File: src/rtl/agnmt_pkg.sv
// Shared types and constants for the agnmt pulse-train generator.
package agnmt_pkg;

    // Width of the period counter and of the N / MT controls.
    localparam int W = 11;

    typedef logic [W-1:0] cnt_t;

    // True when the counter must wrap on the next ce tick.
    // Unsigned compare; MT of 0 or 1 collapses the period to a single tick.
    function automatic logic is_term(input cnt_t q, input cnt_t mt);
        return (mt <= cnt_t'(1)) || (q >= mt - cnt_t'(1));
    endfunction

endpackage

File: src/rtl/agnmt_if.sv
// Control/status bundle of the agnmt pulse-train generator.
// master drives ce/N/MT and observes the pulse outputs; slave is the generator.
interface agnmt_if;
    import agnmt_pkg::*;

    logic ce;
    cnt_t N;
    cnt_t MT;
    cnt_t q;
    logic PW;
    logic start_PW;
    logic end_PW;

    modport master (output ce, N, MT, input q, PW, start_PW, end_PW);
    modport slave  (input ce, N, MT, output q, PW, start_PW, end_PW);
endinterface

File: src/rtl/agnmt_counter.sv
// Modulo-MT period counter advanced by a clock-enable tick.
// term flags the last tick of the period (or a degenerate MT of 0/1).
module agnmt_counter
    import agnmt_pkg::*;
(
    input  logic clk,
    input  logic rst,
    input  logic ce,
    input  cnt_t mt,
    output cnt_t q,
    output logic term
);

    cnt_t q_reg;
    cnt_t q_next;

    assign term = is_term(q_reg, mt);
    assign q    = q_reg;

    // Next count: wrap to zero at the terminal value, hold without a tick.
    always_comb begin
        q_next = q_reg;
        if (ce) begin
            q_next = term ? '0 : q_reg + cnt_t'(1);
        end
    end

    // Count register; reset wins over ce.
    always_ff @(posedge clk) begin
        if (rst) begin
            q_reg <= '0;
        end else begin
            q_reg <= q_next;
        end
    end

endmodule

File: src/rtl/agnmt.sv
// agnmt: programmable pulse-train generator.
// PW is high for the first N ce ticks of every MT-tick period, with
// one-clock strobes on the tick that leaves q=0 and on the last pulse tick.
// Build option AGNMT_SHADOW_EN: N and MT are sampled at reset and at each
// period boundary so that mid-period changes apply from the next period.
module agnmt
    import agnmt_pkg::*;
(
    input  logic    clk,
    input  logic    rst,
    agnmt_if.slave  bus
);

    cnt_t n_eff;
    cnt_t mt_eff;
    cnt_t q_cur;
    logic term;

    agnmt_counter u_counter (
        .clk  (clk),
        .rst  (rst),
        .ce   (bus.ce),
        .mt   (mt_eff),
        .q    (q_cur),
        .term (term)
    );

`ifdef AGNMT_SHADOW_EN
    cnt_t n_sh_reg;
    cnt_t mt_sh_reg;

    // Capture N/MT at reset and at each period boundary only.
    always_ff @(posedge clk) begin
        if (rst || (bus.ce && term)) begin
            n_sh_reg  <= bus.N;
            mt_sh_reg <= bus.MT;
        end
    end

    assign n_eff  = n_sh_reg;
    assign mt_eff = mt_sh_reg;
`else
    assign n_eff  = bus.N;
    assign mt_eff = bus.MT;
`endif

    logic n_nz;
    assign n_nz = (n_eff != '0);

    // Pulse level and edge strobes, all forced low while reset is asserted.
    always_comb begin
        bus.PW       = ~rst & (q_cur < n_eff);
        bus.start_PW = ~rst & bus.ce & n_nz & (q_cur == '0);
        bus.end_PW   = ~rst & bus.ce & n_nz & (n_eff < mt_eff)
                     & (q_cur == n_eff - cnt_t'(1));
    end

    assign bus.q = q_cur;

endmodule

File: src/flat_wrapper.sv
// flat-port wrapper written by rule: the top's interface ports become plain ports
module agnmt_flat import agnmt_pkg::*;
  (clk, rst, bus_ce, bus_N, bus_MT, bus_q, bus_PW, bus_start_PW, bus_end_PW);
  agnmt_if bus_i ();
  input  logic clk;
  input  logic rst;
  input wire logic [$bits(bus_i.ce)-1:0] bus_ce;
  input wire logic [$bits(bus_i.N)-1:0] bus_N;
  input wire logic [$bits(bus_i.MT)-1:0] bus_MT;
  output wire logic [$bits(bus_i.q)-1:0] bus_q;
  output wire logic [$bits(bus_i.PW)-1:0] bus_PW;
  output wire logic [$bits(bus_i.start_PW)-1:0] bus_start_PW;
  output wire logic [$bits(bus_i.end_PW)-1:0] bus_end_PW;
  assign bus_i.ce = bus_ce;
  assign bus_i.N = bus_N;
  assign bus_i.MT = bus_MT;
  assign bus_q = bus_i.q;
  assign bus_PW = bus_i.PW;
  assign bus_start_PW = bus_i.start_PW;
  assign bus_end_PW = bus_i.end_PW;
  agnmt u_core (.clk(clk), .rst(rst), .bus(bus_i));
endmodule
File: config.mk
export PLATFORM = ihp-sg13g2
export DESIGN_NAME = agnmt_flat
export DESIGN_NICKNAME = d
export VERILOG_FILES = /design/src/rtl/agnmt_pkg.sv /design/src/rtl/agnmt_if.sv /design/src/rtl/agnmt_counter.sv /design/src/rtl/agnmt.sv /design/src/flat_wrapper.sv
export SDC_FILE = /design/constraint.sdc
export NUM_CORES = 1
export LEC_CHECK = 0
export ABC_CLOCK_PERIOD_IN_PS = 1200
export BUFFER_PORTS_ARGS = -buffer_cell sg13g2_buf_2
export CORE_MARGIN = 17
export CORE_UTILIZATION = 35
export DETAILED_ROUTE_END_ITERATION = 6
export GPL_TIMING_DRIVEN = 0
export SLEW_MARGIN = 25
export SYNTH_ARGS = -nofsm -noshare
export SYNTH_HDL_FRONTEND = slang
export SYNTH_HIERARCHICAL = 1
export SYNTH_SLANG_ARGS = --single-unit
File: constraint.sdc
create_clock -name clk -period 1.2 [get_ports clk]
set_input_delay 0 -clock clk [delete_from_list [all_inputs] [get_ports clk]]
set_output_delay 0 -clock clk [all_outputs]
set_load 0.1 [all_outputs]
File: ihp-sg13g2_excerpts/config.mk
# From ihp-sg13g2/config.mk (excerpt)
# The design's config.mk overrides what is set with ?=.
export DONT_USE_CELLS += \
sg13g2_lgcp_1 \
sg13g2_sighold \
sg13g2_slgcp_1 \
sg13g2_dfrbp_2
export IO_PLACER_V ?= Metal2
export IO_PLACER_H ?= Metal3
export MIN_ROUTING_LAYER    ?= Metal2
export MAX_ROUTING_LAYER    ?= Metal5
File: ihp-sg13g2_excerpts/tech.lef
# From ihp-sg13g2/lef/sg13g2_tech.lef (excerpt)
LAYER Metal2
  TYPE ROUTING ;
  DIRECTION VERTICAL ;
  PITCH 0.48 ;
  WIDTH 0.20 ;
END Metal2
LAYER Metal3
  TYPE ROUTING ;
  DIRECTION HORIZONTAL ;
  PITCH 0.42 ;
  WIDTH 0.20 ;
END Metal3
LAYER Metal4
  TYPE ROUTING ;
  DIRECTION VERTICAL ;
  PITCH 0.48 ;
  WIDTH 0.20 ;
END Metal4
LAYER Metal5
  TYPE ROUTING ;
  DIRECTION HORIZONTAL ;
  PITCH 0.42 ;
  WIDTH 0.20 ;
END Metal5
# From ihp-sg13g2/lef/sg13g2_stdcell.lef (excerpt)
SITE CoreSite
  CLASS CORE ;
  SIZE 0.48 BY 3.78 ;
END CoreSite
File: ihp-sg13g2_excerpts/setRC.tcl
# From ihp-sg13g2/setRC.tcl (excerpt)
# kohm/um and pF/um, for estimates until the routed wires are extracted.
set_layer_rc -layer Metal2 -resistance 2.53519E-03 -capacitance 1.69121E-04
set_layer_rc -layer Metal3 -resistance 1.54329E-03 -capacitance 1.82832E-04
set_layer_rc -layer Metal4 -resistance 6.31424E-04 -capacitance 1.66454E-04
set_layer_rc -layer Metal5 -resistance 6.84051E-04 -capacitance 8.57431E-05
set_wire_rc -signal -resistance 2.07259E-03 -capacitance 1.73072E-04
set_wire_rc -clock -resistance 2.48603E-03 -capacitance 1.44812E-04
File: ihp-sg13g2_excerpts/cells.lib
/* Excerpt of the cell library that the flow read, with its values unchanged. Cells: for some kinds
   of gate, the type with the most instances after synthesis of run 1. It also covers part of the
   worst setup path after layout of run 1. Some of that path's arcs have their delay table, in full.
   Everything else is left out. */
/* ihp-sg13g2/lib/sg13g2_stdcell_typ_1p20V_25C.lib */
library (sg13g2_stdcell_typ_1p20V_25C) {
  delay_model : table_lookup;
  capacitive_load_unit (1,pf);
  leakage_power_unit : "1pW";
  time_unit : "1ns";
  voltage_unit : "1V";
  nom_temperature : 25;
  nom_voltage : 1.2;
  operating_conditions (sg13g2_stdcell_typ_1p20V_25C) {
    process : 1;
    temperature : 25;
    voltage : 1.2;
  }
  lu_table_template (TIMING_DELAY_7x7ds1) {
    variable_1 : input_net_transition;
    variable_2 : total_output_net_capacitance;
  }
  cell (sg13g2_a21oi_1) {
    area : 9.072;
    cell_leakage_power : 114.477;
    pin (Y) {
      direction : "output";
      function : "!((A1*A2)+B1)";
    }
    pin (A1) {
      direction : "input";
      capacitance : 0.00301392;
      rise_capacitance : 0.00298592;
      fall_capacitance : 0.00304192;
    }
    pin (A2) {
      direction : "input";
      capacitance : 0.00304949;
      rise_capacitance : 0.00309582;
      fall_capacitance : 0.00300316;
    }
    pin (B1) {
      direction : "input";
      capacitance : 0.00287829;
      rise_capacitance : 0.0029488;
      fall_capacitance : 0.00280779;
    }
  }
  cell (sg13g2_buf_8) {
    area : 23.5872;
    pin (X) {
      direction : "output";
      function : "A";
      timing () {
        related_pin : "A";
        timing_sense : positive_unate;
        timing_type : combinational;
        cell_rise (TIMING_DELAY_7x7ds1) {
          index_1 ("0.0186, 0.0966, 0.174, 0.3294, 0.6408, 1.263, 2.5074");
          index_2 ("0.001, 0.1872, 0.312, 0.5184, 0.864, 1.44, 2.4");
          values ( \
            "0.0558704, 0.128711, 0.172578, 0.244419, 0.365035, 0.565099, 0.898737", \
            "0.0936785, 0.167695, 0.211413, 0.283443, 0.403843, 0.604508, 0.938082", \
            "0.118276, 0.194256, 0.23788, 0.309986, 0.430223, 0.630608, 0.964049", \
            "0.153844, 0.234287, 0.277558, 0.348997, 0.468887, 0.668695, 1.00243", \
            "0.202884, 0.292883, 0.335451, 0.406911, 0.526009, 0.725633, 1.05896", \
            "0.269509, 0.377137, 0.419155, 0.489546, 0.608051, 0.806617, 1.13888", \
            "0.359444, 0.487487, 0.536873, 0.606497, 0.725066, 0.923544, 1.25452" \
          );
        }
      }
    }
    pin (A) {
      direction : "input";
      capacitance : 0.00856578;
      rise_capacitance : 0.00870885;
      fall_capacitance : 0.00842272;
    }
  }
  cell (sg13g2_nand2b_1) {
    area : 9.072;
    cell_leakage_power : 128.618;
    pin (Y) {
      direction : "output";
      function : "!(!A_N*B)";
    }
    pin (A_N) {
      direction : "input";
      capacitance : 0.00224218;
      rise_capacitance : 0.0022721;
      fall_capacitance : 0.00221226;
    }
    pin (B) {
      direction : "input";
      capacitance : 0.00302537;
      rise_capacitance : 0.00314371;
      fall_capacitance : 0.00290704;
    }
  }
  cell (sg13g2_nand4_1) {
    area : 10.8864;
    pin (Y) {
      direction : "output";
      function : "!(A*B*C*D)";
      timing () {
        related_pin : "A";
        timing_sense : negative_unate;
        timing_type : combinational;
        cell_rise (TIMING_DELAY_7x7ds1) {
          index_1 ("0.0186, 0.0966, 0.174, 0.3294, 0.6408, 1.263, 2.5074");
          index_2 ("0.001, 0.0234, 0.039, 0.0648, 0.108, 0.18, 0.3");
          values ( \
            "0.0272544, 0.0907524, 0.133989, 0.205571, 0.324984, 0.524647, 0.856507", \
            "0.0525253, 0.133998, 0.17854, 0.250373, 0.369852, 0.569288, 0.901467", \
            "0.0650716, 0.168484, 0.217994, 0.292364, 0.412489, 0.611684, 0.943915", \
            "0.0814472, 0.222153, 0.284059, 0.370227, 0.497999, 0.699821, 1.03207", \
            "0.0997191, 0.299722, 0.383367, 0.49595, 0.649433, 0.870393, 1.21101", \
            "0.115788, 0.398111, 0.518628, 0.67223, 0.877459, 1.15124, 1.53689", \
            "0.120122, 0.51377, 0.687656, 0.911749, 1.19725, 1.56992, 2.06166" \
          );
        }
      }
    }
    pin (A) {
      direction : "input";
      capacitance : 0.00287103;
      rise_capacitance : 0.00290247;
      fall_capacitance : 0.00283958;
    }
    pin (B) {
      direction : "input";
      capacitance : 0.00301034;
      rise_capacitance : 0.00310698;
      fall_capacitance : 0.00291369;
    }
    pin (C) {
      direction : "input";
      capacitance : 0.00302907;
      rise_capacitance : 0.00313842;
      fall_capacitance : 0.00291972;
    }
    pin (D) {
      direction : "input";
      capacitance : 0.00299934;
      rise_capacitance : 0.00312127;
      fall_capacitance : 0.00287742;
    }
  }
  cell (sg13g2_nor2b_1) {
    area : 9.072;
    pin (Y) {
      direction : "output";
      function : "!(A+!B_N)";
      timing () {
        related_pin : "A";
        timing_sense : negative_unate;
        timing_type : combinational;
        cell_rise (TIMING_DELAY_7x7ds1) {
          index_1 ("0.0186, 0.0966, 0.174, 0.3294, 0.6408, 1.263, 2.5074");
          index_2 ("0.001, 0.0234, 0.039, 0.0648, 0.108, 0.18, 0.3");
          values ( \
            "0.035322, 0.168088, 0.258256, 0.406608, 0.655046, 1.06863, 1.75833", \
            "0.0582541, 0.20336, 0.293643, 0.442558, 0.691437, 1.1055, 1.79641", \
            "0.0706163, 0.236802, 0.328509, 0.477004, 0.725775, 1.13966, 1.83025", \
            "0.0874777, 0.29499, 0.396034, 0.549591, 0.798989, 1.21307, 1.90281", \
            "0.110197, 0.382883, 0.507566, 0.682776, 0.945476, 1.363, 2.05223", \
            "0.139934, 0.503086, 0.664438, 0.88547, 1.19399, 1.64713, 2.34657", \
            "0.178388, 0.659803, 0.878622, 1.17002, 1.56731, 2.11396, 2.89765" \
          );
        }
      }
    }
    pin (A) {
      direction : "input";
      capacitance : 0.00292348;
      rise_capacitance : 0.00299738;
      fall_capacitance : 0.00284958;
    }
    pin (B_N) {
      direction : "input";
      capacitance : 0.00226593;
      rise_capacitance : 0.00229613;
      fall_capacitance : 0.00223574;
    }
  }
  cell (sg13g2_o21ai_1) {
    area : 9.072;
    cell_leakage_power : 126.64;
    pin (Y) {
      direction : "output";
      function : "!((A1+A2)*B1)";
    }
    pin (A1) {
      direction : "input";
      capacitance : 0.00337155;
      rise_capacitance : 0.00346418;
      fall_capacitance : 0.00327892;
    }
    pin (A2) {
      direction : "input";
      capacitance : 0.0033406;
      rise_capacitance : 0.00352754;
      fall_capacitance : 0.00315366;
    }
    pin (B1) {
      direction : "input";
      capacitance : 0.00320963;
      rise_capacitance : 0.00329962;
      fall_capacitance : 0.00311964;
    }
  }
}
# Word-level counts from Yosys, hierarchy flattened

Index checks and enable logic that the tools add are counted.

Word-level logic and storage cells: 20
Bits in registers: 11
Input port bits: 25

Reductions and logical operators: 3
Equality and inequality tests: 1
$lt $le $gt $ge: 4
Add/subtract/negate cells: 3
Muxes and demuxes: 1
Bitwise operators: 7

Operators with widths:

| operator                                                                          | number |
|---|---|
| 11-bit < comparator                                                               | 2 |
| 11-bit by 1-bit subtractor with 11-bit output, second input constant              | 2 |
| 11-bit by 1-bit adder with 11-bit output, second input constant                   | 1 |
| 11-bit == test                                                                    | 1 |
| 11-bit greater-or-equal comparator                                                | 1 |
| 11-bit by 1-bit less-or-equal comparator with 1-bit output, second input constant | 1 |
| 11-bit logical NOT                                                                | 1 |
| 11-bit 2-to-1 mux                                                                 | 1 |
| 11-bit nonzero test                                                               | 1 |
| 1-bit AND                                                                         | 6 |
| 1-bit logical OR                                                                  | 1 |
| 1-bit NOT                                                                         | 1 |

# Longest topological paths before layout

Gate-level depths: netlist of run 1.

Depth after elaboration: 5
Depth in mapped cells: 8
Gate-level depth less buffers: 7

# Cells and area by module

Netlist of run 1, hierarchy kept.

By module, submodules not included:

| module        | times used | cells an instance | area each (µm²) | seq. area each (µm²) |
|---|---|---|---|---|
| agnmt_counter | 1          | 135               | 1,837.9         | 538.9 |
| agnmt         | 1          | 120               | 1,202.8         | 0.0 |

# Least setup slack after synthesis of run 1

No wires, ideal clock.

Path type: reg2out
Start point: register u_core.u_counter.q_reg[1], in the netlist u_core/u_counter/q[1]
End point: output bus_end_PW
Stages on the path, launching flop included: 7
Slack: -1,250 ps
Arrival: 2,450 ps
Path through: dfrbpq_1 -> xnor2_1 -> mux2_1 -> nor2b_1 -> and4_1 -> nand3_1 -> nor4_1

Cells in the longest elaborated chain, start to end: 2

Ends and longest elaborated chain:

| item                     | RTL line            | RTL |
|---|---|---|
| start: declaration       | agnmt_counter.sv:14 | `cnt_t q_reg;` |
| start signal: assignment | agnmt_counter.sv:33 | `q_reg <= q_next;` |
| 11-bit == test           | agnmt.sv:55         | `& (q_cur == n_eff - cnt_t'(1));` |
| 1-bit AND                | agnmt.sv:55         |  |
| end: declaration         | flat_wrapper.sv:13  | `output wire logic [$bits(bus_i.end_PW)-1:0] bus_end_PW;` |

Every way passes these cells.

# Worst setup path in the final report of run 1

Start point: register u_core.u_counter.q_reg[7], in the netlist u_core/u_counter/q[7]
End point: register u_core.u_counter.q_reg[7], in the netlist u_core/u_counter/q[7]

Cells in the longest elaborated chain, start to end: 3
Elaborated cells between the ends (all ways): 4

Ends and longest elaborated chain:

| item                               | RTL line            | RTL |
|---|---|---|
| 11-bit greater-or-equal comparator | agnmt_pkg.sv:12     | `return (mt <= cnt_t'(1)) \|\| (q >= mt - cnt_t'(1));` |
| 1-bit logical OR                   | agnmt_pkg.sv:12     |  |
| 11-bit 2-to-1 mux (*)              | agnmt_counter.sv:24 | `q_next = term ? '0 : q_reg + cnt_t'(1);` |

Every way passes the cells marked *; elsewhere a longest branch is shown, timed or not.
A chain may end at the register's enable or synchronous reset.

# Cells and area after synthesis of run 1, for the excerpt's cell types

Cells by type:

| cell type                     | number | area (µm²) |
|---|---|---|
| o21ai_1                       | 23     | 208.7 |
| a21oi_1                       | 22     | 199.6 |
| nand2b_1                      | 21     | 190.5 |
| nor2b_1                       | 18     | 163.3 |
| nand4_1                       | 8      | 87.1 |
| buf_8                         | 1      | 23.6 |
| types not in the excerpt (27) | 162    | 2,168.0 |
| total                         | 255    | 3,040.7 |

# Worst setup path after layout of run 1, arc by arc

With extracted wires. A load is pins plus wire; the timer also models wire resistance, so a delay can differ from the table's value at that load.

Path type: reg2reg
Launch clock arrival: 0.1742 ns

Arc by arc:

| cell type | pins   | transitions | input wire delay (ns) | input transition (ns) | fanout | output load (pF) | arc delay (ns) | output arrival (ns) |
|---|---|---|---|---|---|---|---|---|
| dfrbpq_2  | CLK->Q | rise->rise  | 0.0000                | 0.0451                | 2      | 0.0230           | 0.2144         | 0.3886 |
| buf_8     | A->X   | rise->rise  | 0.0004                | 0.0585                | 8      | 0.0384           | 0.0898         | 0.4789 |
| nand2b_1  | A_N->Y | rise->rise  | 0.0005                | 0.0330                | 1      | 0.0041           | 0.0674         | 0.5468 |
| a21o_1    | B1->X  | rise->rise  | 0.0000                | 0.0497                | 1      | 0.0039           | 0.0751         | 0.6220 |
| nand4_1   | A->Y   | rise->fall  | 0.0000                | 0.0366                | 3      | 0.0130           | 0.1601         | 0.7821 |
| nor2b_1   | A->Y   | fall->rise  | 0.0001                | 0.1733                | 1      | 0.0072           | 0.1167         | 0.8990 |
| nand3_1   | C->Y   | rise->fall  | 0.0001                | 0.0988                | 1      | 0.0075           | 0.1241         | 1.0232 |
| nand4_1   | A->Y   | fall->rise  | 0.0001                | 0.0956                | 2      | 0.0088           | 0.0806         | 1.1039 |
| buf_4     | A->X   | rise->rise  | 0.0001                | 0.0625                | 2      | 0.0245           | 0.1135         | 1.2176 |
| buf_1     | A->X   | rise->rise  | 0.0002                | 0.0415                | 1      | 0.0121           | 0.0921         | 1.3099 |
| buf_8     | A->X   | rise->rise  | 0.0001                | 0.0580                | 2      | 0.0204           | 0.0825         | 1.3925 |
| a21oi_2   | A1->Y  | rise->fall  | 0.0004                | 0.0251                | 1      | 0.0038           | 0.0445         | 1.4374 |

Arrival: 1.4375 ns
Required time: 1.2626 ns
Slack: -0.1749 ns

==> results of run 1 <==
==> cell usage in the layout, fill, tap and decap left out, drive strengths merged, types with 11 or more instances in the layout <==
cell / count
a221oi: 11
nor2: 12
o21ai: 23
a21oi: 22
buf: 97
inv: 21
nand2: 14
nor4: 11
dfrbpq: 11
nor3: 12
nor2b: 18
nand2b: 21
xnor2: 16
tiehi: 11
==> routing by layer <==
layer	wire [um]	global-route usage [%]
Metal5	0	0
Metal4	439	0.386
Metal3	3370	9.75
Metal2	4600	18.8
==> cell type report <==
class	count	share of cell area (%)
multi-input cells	217	56.7
clock inverters	1	0.129
clock buffers	3	1.04
plain buffers	4	1.29
repair buffers	90	23.0
tie cells	11	1.90
flip-flops and latches	11	13.2
inverters	20	2.63
==> power groups by stage <==
| stage | clock [mW] | sequential [mW] | combinational (mW) |
|---|---|---|---|
| after detailed placement | 0 | 0.516 | 0.290 |
| after global placement | 0 | 0.525 | 0.267 |
| after CTS | 0.186 | 0.510 | 0.315 |
| after global routing | 0.205 | 0.510 | 0.366 |
| final | 0.184 | 0.510 | 0.338 |
| after floorplan | 0 | 0.544 | 0.153 |
==> per-stage QoR <==
stage                     total power, mW  instances
after global placement              0.792        301
after floorplan                     0.696        263
after detailed placement            0.806        319
final                                1.03        357
after CTS                            1.01        342
after global routing                 1.08        357
==> repair_timing <==
item,CTS,global route
setup endpoints to repair,14,14
setup buffers,20,17
hold endpoints to repair,0,0
gates resized for setup,43,10
pin swaps,17,15
==> worst max-delay path, stage by stage, from the launching register on <==
cell and delay (ns):
dfrbpq_2 0.21, buf_8 0.09, nand2b_1 0.07, a21o_1 0.08, nand4_1 0.16, nor2b_1 0.12
nand3_1 0.12, nand4_1 0.08, buf_4 0.11, buf_1 0.09, buf_8 0.08, a21oi_2 0.04
==> path summary, 6_finish.rpt <==
kind,start,to,slack [ns],cells past startpoint
max,u_core/u_counter/q[7],u_core/u_counter/q[7],-0.17,11
min,rst,u_core/u_counter/q[6],0.06,3
max reg2reg,u_core/u_counter/q[7],u_core/u_counter/q[7],-0.17,11
min reg2reg,u_core/u_counter/q[10],u_core/u_counter/q[10],0.38,2
==> metrics.csv, run 1 <==
stage,metric,value,unit
pwr,power_leakage,283,nW
clock_tree,cts_max_path_buffers,2,
die,dieArea,16100,um2
layout,fin_area,4210,um2
pwr,peakVddDrop,4.22,mV
place,post-dp-hpwl,6440,um
clock_tree,cts_buffers,3,
die,num_rows,24,
die,n_tap_cell,0,
sta,finalClockSkew,0.000495,ns
critical_path,path_class,register to register,
clock_tree,clock-sinks,11,
route,ant_nets,0,
worst_hold_path,hp-class,input pin to register,
die,die_h,127,um
die,start_util,36.1,%
sta,holdWs,0.0574,ns
place,dpl_cell_area,3620,um2
pwr,p_int,0.744,mW
layout,multi_input_area,2390,um2
layout,final_util,50.3,%
route,num_vias,2173,
route,drt_first_pass_iters,4,
layout,final-seq-area,557,um2
pwr,power_frac_clock,17.8,%
critical_path,critical_path.max_fanout,8,
route,routedWlPerCell,23.6,um
sta,tightest_slew,0.302,ns
global_routing,grt-ovfl-total,0,
synthesis,syn_inst,253,
critical_path,start_kind,register,
sta,drv_fanout,0,
job,drv_cap,0,
global_routing,grt_pass1_wl,12900,um
sta,fmax,0.727,GHz
layout,num_antenna_cells,0,
pwr,seqPwrFrac,49.5,%
sta,min_period,1.37,ns
route,route.detailed.drc,0,
clock_tree,cts_hold_buf,0,
global_routing,grt_pass1_vias,2096,
pwr,pwr-share-comb,32.7,%
layout,fillers,519,
sta,slew_headroom,88.0,%
die,dieWidth,127,um
sta,drv_slew,0,
layout,fin_nets,383,
place,dp_slack,-0.595,ns
synthesis,netlist_area,3020,um2
sta,tns,-1.66,ns
die,ios,39,
clock_tree,h-tree-depth,1,
synthesis,syn_avg_cell_area,11.9,um2
global_routing,grtUsageTotal,6.93,%
clock_tree,clk_pin_slew,0.05,ns
sta,hold_violations,0,
layout,largest_reg_flops,11,
critical_path,required,1.26,ns
run_status,status,"finished, violations left",
pwr,power.density,245,nW/um2
sta,setup_ws,-0.175,ns
critical_path,cp-end-kind,register,
clock_tree,cts_tree,built,
run_status,violations,negative setup slack,
sta,rsz0062_at_grt,yes,
pwr,power_switching,0.287,mW
place,io_buffers,38,
place,place_congestion,0.461,
synthesis,ys_warn_count,5,
sta,finalSetupViolations,13,
layout,drive_gt1_share,26.3,%
die,core_area,8360,um2
route,viasPerCell,6.09,
route,drtIter0Drc,137,
critical_path,critPathArrivalTime,1.44,ns
global_routing,antenna_found_initial,0,
layout,area_growth,39.3,%
pwr,p_sw_share,27.8,%
route,wl,8410,um
sta,period_share,115,%
global_routing,grt_max_degree,9,
clock_tree,clock-root-buffer,buf_4,
clock_tree,clock_latency,0.17,ns
Note: power is estimated with default switching activity, not from simulation.
==> inputs of run 2 (changes only) <==
--- a/config.mk
+++ b/config.mk
@@ -6,10 +6,10 @@
 export NUM_CORES = 1
 export LEC_CHECK = 0
 export ABC_CLOCK_PERIOD_IN_PS = 1200
-export BUFFER_PORTS_ARGS = -buffer_cell sg13g2_buf_2
 export CORE_MARGIN = 17
 export CORE_UTILIZATION = 35
 export DETAILED_ROUTE_END_ITERATION = 6
+export DONT_BUFFER_PORTS = 1
 export GPL_TIMING_DRIVEN = 0
 export SLEW_MARGIN = 25
 export SYNTH_ARGS = -nofsm -noshare
==> metrics.csv, run 2 (same netlist as run 1, synthesis figures left out) <==
stage,metric,value,unit
run_status,status,"finished, violations left",
run_status,violations,negative setup slack,
pwr,peakVddDrop,3.70,mV
die,die_h,127,um
pwr,fin_total_pwr,0.925,mW
pwr,power.density,257,nW/um2
clock_tree,clock-sinks,11,
route,wl,7920,um
layout,multi_input_area,2380,um2
global_routing,antenna_found_initial,0,
die,num_rows,24,
place,io_buffers,0,
layout,instances_no_fill,290,
worst_hold_path,min_from,bus_ce,
global_routing,grtUsageTotal,6.79,%
place,post-dp-hpwl,6240,um
sta,tns,-3.65,ns
clock_tree,cts_buffers,3,
route,route.detailed.drc,0,
clock_tree,h-tree-depth,1,
worst_hold_path,hp-class,input pin to register,
pwr,power_leakage,312,nW
critical_path,critical_path.max_fanout,7,
layout,drive_gt1_share,17.2,%
layout,fin_nets,316,
critical_path,r2r_start,u_core/u_counter/q[6],
critical_path,start_kind,register,
sta,setup_ws,-0.653,ns
die,ios,39,
place,dp_cells,274,
route,num_vias,1952,
die,dieWidth,127,um
critical_path,critPathArrivalTime,1.85,ns
critical_path,required,1.20,ns
route,drtIter0Drc,132,
global_routing,grt_pass1_wl,12500,um
die,n_tap_cell,0,
critical_path,crit_start,u_core/u_counter/q[3],
sta,drv_slew,0,
sta,rsz0062_at_grt,yes,
clock_tree,clock_latency,0.17,ns
route,drt_first_pass_iters,4,
die,core_area,8360,um2
place,place_congestion,0.463,
job,drv_cap,0,
die,dieArea,16100,um2
clock_tree,cts_tree,built,
layout,area_growth,19.2,%
route,ant_nets,0,
route,viasPerCell,6.73,
sta,period_share,154,%
sta,hold_violations,0,
layout,final-seq-area,559,um2
sta,slew_headroom,64.4,%
sta,min_period,1.85,ns
sta,finalSetupViolations,14,
sta,fmax,0.540,GHz
layout,layout_commonest_cell,o21ai_1,
global_routing,grt_pass1_vias,1879,
critical_path,cp-end-kind,primary output,
die,start_util,36.1,%
layout,fillers,543,
route,routedWlPerCell,27.3,um
layout,largest_reg_flops,11,
clock_tree,cts_max_path_buffers,2,
sta,finalClockSkew,0.00109,ns
clock_tree,clk_pin_slew,0.05,ns
global_routing,grt-ovfl-total,0,
layout,num_antenna_cells,0,
sta,tightest_slew,0.892,ns
sta,holdWs,0.0166,ns
clock_tree,clock-root-buffer,buf_4,
critical_path,path_class,register to primary output,
layout,layout_common_cells,"23 x o21ai_1, 21 x nand2b_1, 19 x inv_1",
global_routing,grt_max_degree,12,
sta,drv_fanout,0,
run 2: path summary, 6_finish.rpt:
path         depth (start not counted)                     to  slack (ns)
max                                  5             bus_end_PW       -0.65
min                                  4  u_core/u_counter/q[1]        0.02
max reg2reg                          8  u_core/u_counter/q[4]       -0.27
min reg2reg                          4  u_core/u_counter/q[2]        0.50
run 2: layout make-up:
cell class / instances / area share [%]
Sequential cell: 11 / 15.5
Timing Repair Buffer: 23 / 9.98
Clock buffer: 3 / 1.21
Buffer: 4 / 1.51
Multi-Input combinational cell: 217 / 66.3
Tie cell: 11 / 2.22
Inverter: 20 / 3.13
Clock inverter: 1 / 0.151
run 2: repair_timing:
action	in CTS	in global routing
setup buffers	9	2
pin swaps	15	10
resized for setup	33	4
setup endpoints to repair	14	14
endpoints found under the hold margin	3	0
hold buffers	2	0
run 2: metrics by stage:
step / utilization [%] / instance area [um2] / setup slack (ns)
detailed placement: 38.6 / 3230 / -0.924
global route: 43.0 / 3600 / -0.748
CTS: 42.7 / 3570 / -0.708
finish: 43.0 / 3600 / -0.653
global placement: 37.7 / 3150 / -0.548
floorplan: - / 3150 / -0.420
run 2: critical path, cell delays in order (launching register included):
cell	delay (ns)
dfrbpq_2	0.38
xnor2_1	0.17
mux2_1	0.19
o21ai_1	0.13
nand3_1	0.12
nor4_2	0.70
run 2: routing by layer:
layer / global-route usage (%) / up-vias / wire length, um
Metal4: 0 / 0 / 355
Metal2: 18.3 / 900 / 4280
Metal1: - / 992 / -
Metal5: 0 / - / 0
Metal3: 9.91 / 60 / 3290
run 2: where the power goes:
group          switching (mW)  internal [mW]
clock network          0.0857         0.0946
registers              0.0201          0.506
logic                   0.121         0.0968
